==> src/rtl/addsub_share_arbiter_if.sv <==
// addsub_share_arbiter_if
//   Bundles the request and response channels of addsub_share_arbiter.
//   Handshake: a transfer happens on a channel in every cycle where both
//   its valid and its ready are high. A requester keeps req_valid[i] and
//   its operands stable until req_ready[i] is seen. The arbiter keeps
//   rsp_* stable while rsp_valid is high and rsp_ready is low.
//   Signals:
//     req_valid  NREQ    requester i has an operation pending
//     req_ready  NREQ    one-hot grant from the arbiter
//     req_a      NREQ*N  operand A, requester i in [i*N +: N]
//     req_b      NREQ*N  operand B, packed like req_a
//     req_sub    NREQ    1 = A-B, 0 = A+B
//     rsp_valid  1       response register holds a result
//     rsp_ready  1       consumer takes the response this cycle
//     rsp_id     IW      requester that issued the operation
//     rsp_result N       adder sum
//     rsp_cout   1       adder carry out (sub: 1 = no borrow)
//     rsp_zero   1       result == 0
//     rsp_neg    1       result MSB
//     rsp_ovf    1       signed overflow
//   Modports: master = requesters plus response consumer, slave = arbiter.
interface addsub_share_arbiter_if #(
  parameter int N    = 4,
  parameter int NREQ = 2
);
  localparam int IW = (NREQ > 1) ? $clog2(NREQ) : 1;

  logic [NREQ-1:0]   req_valid;
  logic [NREQ-1:0]   req_ready;
  logic [NREQ*N-1:0] req_a;
  logic [NREQ*N-1:0] req_b;
  logic [NREQ-1:0]   req_sub;
  logic              rsp_valid;
  logic              rsp_ready;
  logic [IW-1:0]     rsp_id;
  logic [N-1:0]      rsp_result;
  logic              rsp_cout;
  logic              rsp_zero;
  logic              rsp_neg;
  logic              rsp_ovf;

  modport master (
    output req_valid, req_a, req_b, req_sub, rsp_ready,
    input  req_ready, rsp_valid, rsp_id, rsp_result, rsp_cout,
           rsp_zero, rsp_neg, rsp_ovf
  );

  modport slave (
    input  req_valid, req_a, req_b, req_sub, rsp_ready,
    output req_ready, rsp_valid, rsp_id, rsp_result, rsp_cout,
           rsp_zero, rsp_neg, rsp_ovf
  );
endinterface

==> src/rtl/addsub_share_arbiter.sv <==
// addsub_share_arbiter
//   Shares one ripple add/sub slice between NREQ requesters using
//   round-robin arbitration. The granted operation is computed in the grant
//   cycle and registered, together with its flags and requester ID, into a
//   single response register (1-cycle latency, full throughput because the
//   register may drain and refill in the same cycle).
//   Ports:
//     clk          rising-edge clock
//     rst_n        synchronous reset, active low
//     bus          addsub_share_arbiter_if slave modport (request/response)
//     dbg_state_o  response FSM state (0 = EMPTY, 1 = FULL)
module addsub_share_arbiter #(
  parameter int N    = 4,
  parameter int NREQ = 2
) (
  input  logic                   clk,
  input  logic                   rst_n,
  addsub_share_arbiter_if.slave  bus,
  output logic [0:0]             dbg_state_o
);
  localparam int IW = (NREQ > 1) ? $clog2(NREQ) : 1;

  localparam logic [0:0] ST_EMPTY = 1'b0;
  localparam logic [0:0] ST_FULL  = 1'b1;

  logic [0:0]    state_q, state_d;
  logic [IW-1:0] ptr_q, ptr_d;
  logic [IW-1:0] id_q, id_d;
  logic [N-1:0]  result_q, result_d;
  logic          cout_q, cout_d;
  logic          zero_q, zero_d;
  logic          neg_q, neg_d;
  logic          ovf_q, ovf_d;

  logic          can_accept;
  logic          grant_vld;
  logic [IW-1:0] grant_idx;
  logic [IW:0]   scan_sum;
  logic [IW-1:0] scan_idx;

  logic [N-1:0]  a_sel, b_sel;
  logic          sub_sel;
  logic [N-1:0]  sum;
  logic          carry;
  logic          b_eff;
  logic          ovf;

  // The response register can take a new result if it is empty or is being
  // drained this very cycle.
  assign can_accept = (state_q == ST_EMPTY) | bus.rsp_ready;

  // Round-robin scan starting at ptr. The sum is one bit wider than the
  // pointer so the wrap works for any NREQ, not only powers of two.
  always_comb begin
    grant_vld = 1'b0;
    grant_idx = '0;
    scan_sum  = '0;
    scan_idx  = '0;
    for (int k = 0; k < NREQ; k++) begin
      scan_sum = {1'b0, ptr_q} + (IW+1)'(k);
      if (scan_sum >= (IW+1)'(NREQ)) scan_sum = scan_sum - (IW+1)'(NREQ);
      scan_idx = scan_sum[IW-1:0];
      if (!grant_vld && bus.req_valid[scan_idx]) begin
        grant_vld = 1'b1;
        grant_idx = scan_idx;
      end
    end
    if (!rst_n || !can_accept) grant_vld = 1'b0;
  end

  always_comb begin
    bus.req_ready = '0;
    if (grant_vld) bus.req_ready[grant_idx] = 1'b1;
  end

  // Operand mux from the granted requester.
  always_comb begin
    a_sel   = '0;
    b_sel   = '0;
    sub_sel = 1'b0;
    for (int i = 0; i < NREQ; i++) begin
      if (grant_idx == IW'(i)) begin
        a_sel   = bus.req_a[i*N +: N];
        b_sel   = bus.req_b[i*N +: N];
        sub_sel = bus.req_sub[i];
      end
    end
  end

  // Ripple add/sub slice: subtraction is A + ~B + 1, so D doubles as the
  // carry-in and the B inverter control.
  always_comb begin
    sum   = '0;
    b_eff = 1'b0;
    carry = sub_sel;
    for (int i = 0; i < N; i++) begin
      b_eff  = b_sel[i] ^ sub_sel;
      sum[i] = a_sel[i] ^ b_eff ^ carry;
      carry  = (a_sel[i] & b_eff) | (carry & (a_sel[i] ^ b_eff));
    end
  end

  always_comb begin
    if (sub_sel)
      ovf = (a_sel[N-1] != b_sel[N-1]) & (sum[N-1] != a_sel[N-1]);
    else
      ovf = (a_sel[N-1] == b_sel[N-1]) & (sum[N-1] != a_sel[N-1]);
  end

  always_comb begin
    state_d  = state_q;
    ptr_d    = ptr_q;
    id_d     = id_q;
    result_d = result_q;
    cout_d   = cout_q;
    zero_d   = zero_q;
    neg_d    = neg_q;
    ovf_d    = ovf_q;
    if (grant_vld) begin
      state_d  = ST_FULL;
      ptr_d    = (grant_idx == IW'(NREQ-1)) ? '0 : grant_idx + IW'(1);
      id_d     = grant_idx;
      result_d = sum;
      cout_d   = carry;
      zero_d   = (sum == '0);
      neg_d    = sum[N-1];
      ovf_d    = ovf;
    end else if (bus.rsp_ready) begin
      state_d = ST_EMPTY;
    end
  end

  always_ff @(posedge clk) begin
    if (!rst_n) begin
      state_q  <= ST_EMPTY;
      ptr_q    <= '0;
      id_q     <= '0;
      result_q <= '0;
      cout_q   <= 1'b0;
      zero_q   <= 1'b0;
      neg_q    <= 1'b0;
      ovf_q    <= 1'b0;
    end else begin
      state_q  <= state_d;
      ptr_q    <= ptr_d;
      id_q     <= id_d;
      result_q <= result_d;
      cout_q   <= cout_d;
      zero_q   <= zero_d;
      neg_q    <= neg_d;
      ovf_q    <= ovf_d;
    end
  end

  assign bus.rsp_valid  = (state_q == ST_FULL);
  assign bus.rsp_id     = id_q;
  assign bus.rsp_result = result_q;
  assign bus.rsp_cout   = cout_q;
  assign bus.rsp_zero   = zero_q;
  assign bus.rsp_neg    = neg_q;
  assign bus.rsp_ovf    = ovf_q;
  assign dbg_state_o    = state_q;
endmodule

==> src/flat_wrapper.sv <==
// flat-port wrapper written by rule: the top's interface ports become plain ports
module addsub_share_arbiter_flat 
#(
  parameter int N    = 4,
  parameter int NREQ = 2
)
  (clk, rst_n, dbg_state_o, bus_req_valid, bus_req_a, bus_req_b, bus_req_sub, bus_rsp_ready, bus_req_ready, bus_rsp_valid, bus_rsp_id, bus_rsp_result, bus_rsp_cout, bus_rsp_zero, bus_rsp_neg, bus_rsp_ovf);
  addsub_share_arbiter_if #(.N(N), .NREQ(NREQ)) bus_i ();
  input  logic clk;
  input  logic rst_n;
  output logic [0:0] dbg_state_o;
  input wire logic [$bits(bus_i.req_valid)-1:0] bus_req_valid;
  input wire logic [$bits(bus_i.req_a)-1:0] bus_req_a;
  input wire logic [$bits(bus_i.req_b)-1:0] bus_req_b;
  input wire logic [$bits(bus_i.req_sub)-1:0] bus_req_sub;
  input wire logic [$bits(bus_i.rsp_ready)-1:0] bus_rsp_ready;
  output wire logic [$bits(bus_i.req_ready)-1:0] bus_req_ready;
  output wire logic [$bits(bus_i.rsp_valid)-1:0] bus_rsp_valid;
  output wire logic [$bits(bus_i.rsp_id)-1:0] bus_rsp_id;
  output wire logic [$bits(bus_i.rsp_result)-1:0] bus_rsp_result;
  output wire logic [$bits(bus_i.rsp_cout)-1:0] bus_rsp_cout;
  output wire logic [$bits(bus_i.rsp_zero)-1:0] bus_rsp_zero;
  output wire logic [$bits(bus_i.rsp_neg)-1:0] bus_rsp_neg;
  output wire logic [$bits(bus_i.rsp_ovf)-1:0] bus_rsp_ovf;
  assign bus_i.req_valid = bus_req_valid;
  assign bus_i.req_a = bus_req_a;
  assign bus_i.req_b = bus_req_b;
  assign bus_i.req_sub = bus_req_sub;
  assign bus_i.rsp_ready = bus_rsp_ready;
  assign bus_req_ready = bus_i.req_ready;
  assign bus_rsp_valid = bus_i.rsp_valid;
  assign bus_rsp_id = bus_i.rsp_id;
  assign bus_rsp_result = bus_i.rsp_result;
  assign bus_rsp_cout = bus_i.rsp_cout;
  assign bus_rsp_zero = bus_i.rsp_zero;
  assign bus_rsp_neg = bus_i.rsp_neg;
  assign bus_rsp_ovf = bus_i.rsp_ovf;
  addsub_share_arbiter #(.N(N), .NREQ(NREQ)) u_core (.clk(clk), .rst_n(rst_n), .bus(bus_i), .dbg_state_o(dbg_state_o));
endmodule
==> config.mk <==
export PLATFORM = asap7
export DESIGN_NAME = addsub_share_arbiter_flat
export DESIGN_NICKNAME = d
export VERILOG_FILES = /design/src/rtl/addsub_share_arbiter_if.sv /design/src/rtl/addsub_share_arbiter.sv /design/src/flat_wrapper.sv
export SDC_FILE = /design/constraint.sdc
export NUM_CORES = 1
export LEC_CHECK = 0
export BUFFER_PORTS_ARGS = -buffer_cell BUFx2_ASAP7_75t_R
export CORE_MARGIN = 3
export CORE_UTILIZATION = 37
export CORNER = TC
export CTS_CLUSTER_DIAMETER = 50
export DETAILED_ROUTE_END_ITERATION = 16
export GPL_TIMING_DRIVEN = 0
export HOLD_SLACK_MARGIN = 12.0
export SLEW_MARGIN = 20
export SYNTH_ARGS = -nofsm -noshare
export SYNTH_HDL_FRONTEND = slang
export SYNTH_SLANG_ARGS = --single-unit
==> constraint.sdc <==
# times in ps, capacitances in fF
create_clock -name clk -period 934 [get_ports clk]
set_input_delay 93.4 -clock clk [delete_from_list [all_inputs] [get_ports clk]]
set_output_delay 93.4 -clock clk [all_outputs]
set_load 5 [all_outputs]
==> results.md <==
* Status: complete, no violations
* Finished Layout Cells at 169
* Top Layer Used: M5
* Routed Antenna Nets at 0
* GR Overflow Total at 0
* Crit share post-route at 50.9%
* Worst skew pair latency at 40 ps
* Vias in the first global route at 980
* Critical setup path kind: in2reg
* DRT Pass-1 Iters at 2
* Vias at 879
* Final TNS setup at 0 ps
* Critical path's slowest cell: FAx1
* Die footprint at 131 µm²
* Setup crit end kind: register
* Worst EP arrival at 503 ps
* CTS H-Tree Depth at 1
* GRT Util Overall at 2.72%
* Cell mode on critical path: INVx1
* RSZ-0062 raised after global routing: no
* Max FO, Critical Path at 9
* Clock buffer count from CTS at 3
* Commonest non-fill, non-tap cells in the layout: 40 x BUFx2, 16 x INVx1, 10 x DFFHQNx1, 9 x AO21x1, 8 x AND2x2
* Routed vias/inst at 5.20
* Max IR drop VDD at 1.62 mV
* Largest net degree at the start of global routing at 11
* Mapped Nets at 119
* Slew HR at 82.2%
* Area growth from synthesis to layout at 35.7%
* Min-Delay Path Class: reg2reg
* Hold_buf cts at 0
* Clock transition at path regs at 21 ps
* CTS tree: built
* FF-to-FF path depth at 14
* CP max stage delay at 59 ps
* Reg2Reg Setup Slack at 471 ps
* Routed Wire Length at 283 µm
* Buf/Inv on CP at 6
* Ys flop type: DFFHQNx1
* Gpl congestion at 0.470
* M4 routed WL at 57 µm
* Multi-input combinational cell area at 6.79 µm²
* Sequential-to-total area share from yosys stat at 26.6%
* Crit path to: u_core.bus.rsp_zero$_SDFFE_PN0P_
* Initial Utilization at 39.6%
* M3 wire length at 104 µm
* Most common cell after layout, fill and taps aside: BUFx2
* Worst-Margin Slew at 57.0 ps
* Chip height at 11.4 µm
* Layout Nets at 158
* Cell area after synthesis at 11.0 µm²
* Row count at 19
* Register area at 2.92 µm²
* PwrDens at 3380 nW/µm²
* Reg2reg start: u_core.ptr_q$_SDFFE_PN0P_
* Chip width at 11.4 µm
* Sink Count at 10
* Final Skew at 2.90 ps
* Post-Place Cells at 165
* Cell count after synthesis at 93
* Routed len/inst at 1.67 µm
* Crit path cell chain: BUFx2, INVx1, OA21x2, BUFx2, OR2x2, OAI21x1, XOR2x2, FAx1, INVx1, FAx1, INVx1, FAx1, OR5x1, INVx1, AO32x2
* Fill cells at 172
* Final hold viol count at 0
* Global-route wire length before repair at 457 µm
* Fmax at 2.10 GHz
* Mean Syn Cell Area at 0.118 µm²
* Hold Path Depth at 1
* Core area at 27.7 µm²
* Total of max-cap violations at 0
* Min cycle time layout at 475 ps
* Share of cells above drive strength 1 at 51.1%
* I/O Pins at 36
* 1st-iter DRT viols at 14
* Crit start category: input port
* N_diodes at 0
* Flops & latches, synth at 10
* Leak at 11.9 nW
* CTS Root Cell: BUFx2
* Asr flop ratio synth at 0%
* Clock buffer depth at 2
* M2 wire length at 86 µm
* Critical Path Start: bus_req_valid[0]
* Cts repair resizes at 0
* Worst path required time at 962 ps
* Slew Viols, Final at 0
* Post-route DRC at 0
* Cell class contributing the biggest share of worst-path delay: buffers and inverters
* Synth unique cells at 26
* Setup violations, final at 0
* WP depth at 15
* Worst r2r dst: u_core.bus.rsp_zero$_SDFFE_PN0P_
* Post-DP HPWL at 255 µm
* Setup Buffers After CTS at 0
* Hold_ws at 62.4 ps
* PortBufs at 34
* Synth warn at 1
synthesized netlist by cell type (all sizes together), types with 3 or more instances:
cell type | instances | area (µm²)
AND2 | 8 | 0.700
AND3 | 5 | 0.437
AND4 | 3 | 0.306
AO21 | 9 | 0.787
AOI21 | 4 | 0.467
BUF | 5 | 0.510
DFFHQN | 10 | 2.92
FA | 3 | 0.612
INV | 17 | 0.758
NOR2 | 3 | 0.262
OA21 | 4 | 0.408
OAI21 | 3 | 0.350
XOR2 | 3 | 0.481
stage by stage:
| step | instance area [µm²] | worst slack [ps] | power (mW) | util (%) |
|---|---|---|---|---|
| 6_report | 14.9 | 459 | 0.0503 | 53.8 |
| 3_3_place_gp | 14.6 | 406 | 0.0415 | 52.6 |
| 3_5_place_dp | 14.6 | 405 | 0.0416 | 52.6 |
| 4_1_cts | 14.9 | 454 | 0.0511 | 53.8 |
| 2_1_floorplan | 11.0 | 456 | 0.0356 | - |
| 5_1_grt | 14.9 | 436 | 0.0528 | 53.8 |
worst min path at each step:
stage / from / endpoint / slack (ps)
6_report: u_core.ptr_q$_SDFFE_PN0P_ / u_core.ptr_q$_SDFFE_PN0P_ / 62
5_1_grt: u_core.ptr_q$_SDFFE_PN0P_ / u_core.ptr_q$_SDFFE_PN0P_ / 64
4_1_cts: u_core.ptr_q$_SDFFE_PN0P_ / u_core.ptr_q$_SDFFE_PN0P_ / 63
3_5_place_dp: u_core.ptr_q$_SDFFE_PN0P_ / u_core.ptr_q$_SDFFE_PN0P_ / 63
3_3_place_gp: u_core.ptr_q$_SDFFE_PN0P_ / u_core.ptr_q$_SDFFE_PN0P_ / 63
2_1_floorplan: u_core.ptr_q$_SDFFE_PN0P_ / u_core.ptr_q$_SDFFE_PN0P_ / 60
final cells by class:
class                           count  area share (%)
Inverter                           17            5.09
Multi-Input combinational cell     61            45.6
Clock buffer                        4            2.25
Buffer                              5            3.42
Timing Repair Buffer               34            16.6
Sequential cell                    10            19.6
Tap cell                           38            7.44
routing by layer:
metal / up-vias / GRT usage, %
M3: 45 / 4.21
M1: 377 / -
M2: 439 / 4.35
M4: 18 / 2.74
M7: - / 0
M6: 0 / 0
M5: 0 / 2.52
worst register-to-register path, stage by stage (launching register included):
cell and delay [ps]:
DFFHQNx1 60, INVx2 18, OA21x2 24, BUFx2 29
OR2x2 27, OAI21x1 16, XOR2x2 33, FAx1 22
INVx1 18, FAx1 30, INVx1 29, FAx1 59
OR5x1 51, INVx1 10, AO32x2 27
where the power goes:
group / total (mW) / internal [mW] / switching, mW
sequential: 0.0164 / 0.0157 / 0.000707
combinational: 0.0242 / 0.0107 / 0.0135
clock: 0.00969 / 0.00523 / 0.00446
total: 0.0503 / 0.0316 / 0.0187
registers in the layout, indices dropped and copies added, names as in the netlist:
name and flops:
u_core.bus.rsp_ovf 1, u_core.ptr_q 1, u_core.bus.rsp_valid 1, u_core.bus.rsp_result 4, u_core.bus.rsp_zero 1, u_core.bus.rsp_id 1, u_core.bus.rsp_cout 1
kinds of logic after synthesis:
kind of cell	count (synthesis)	share of synthesized area, %
AO/OA/AOI/OAI	26	26.2
XOR/XNOR	5	7.30
adder cells (fa/ha/maj)	3	5.58
buffers and inverters	22	11.6
flip-flops	10	26.6
AND/OR/NAND/NOR	27	22.8
No activity file was read; power rests on OpenSTA's default activity.
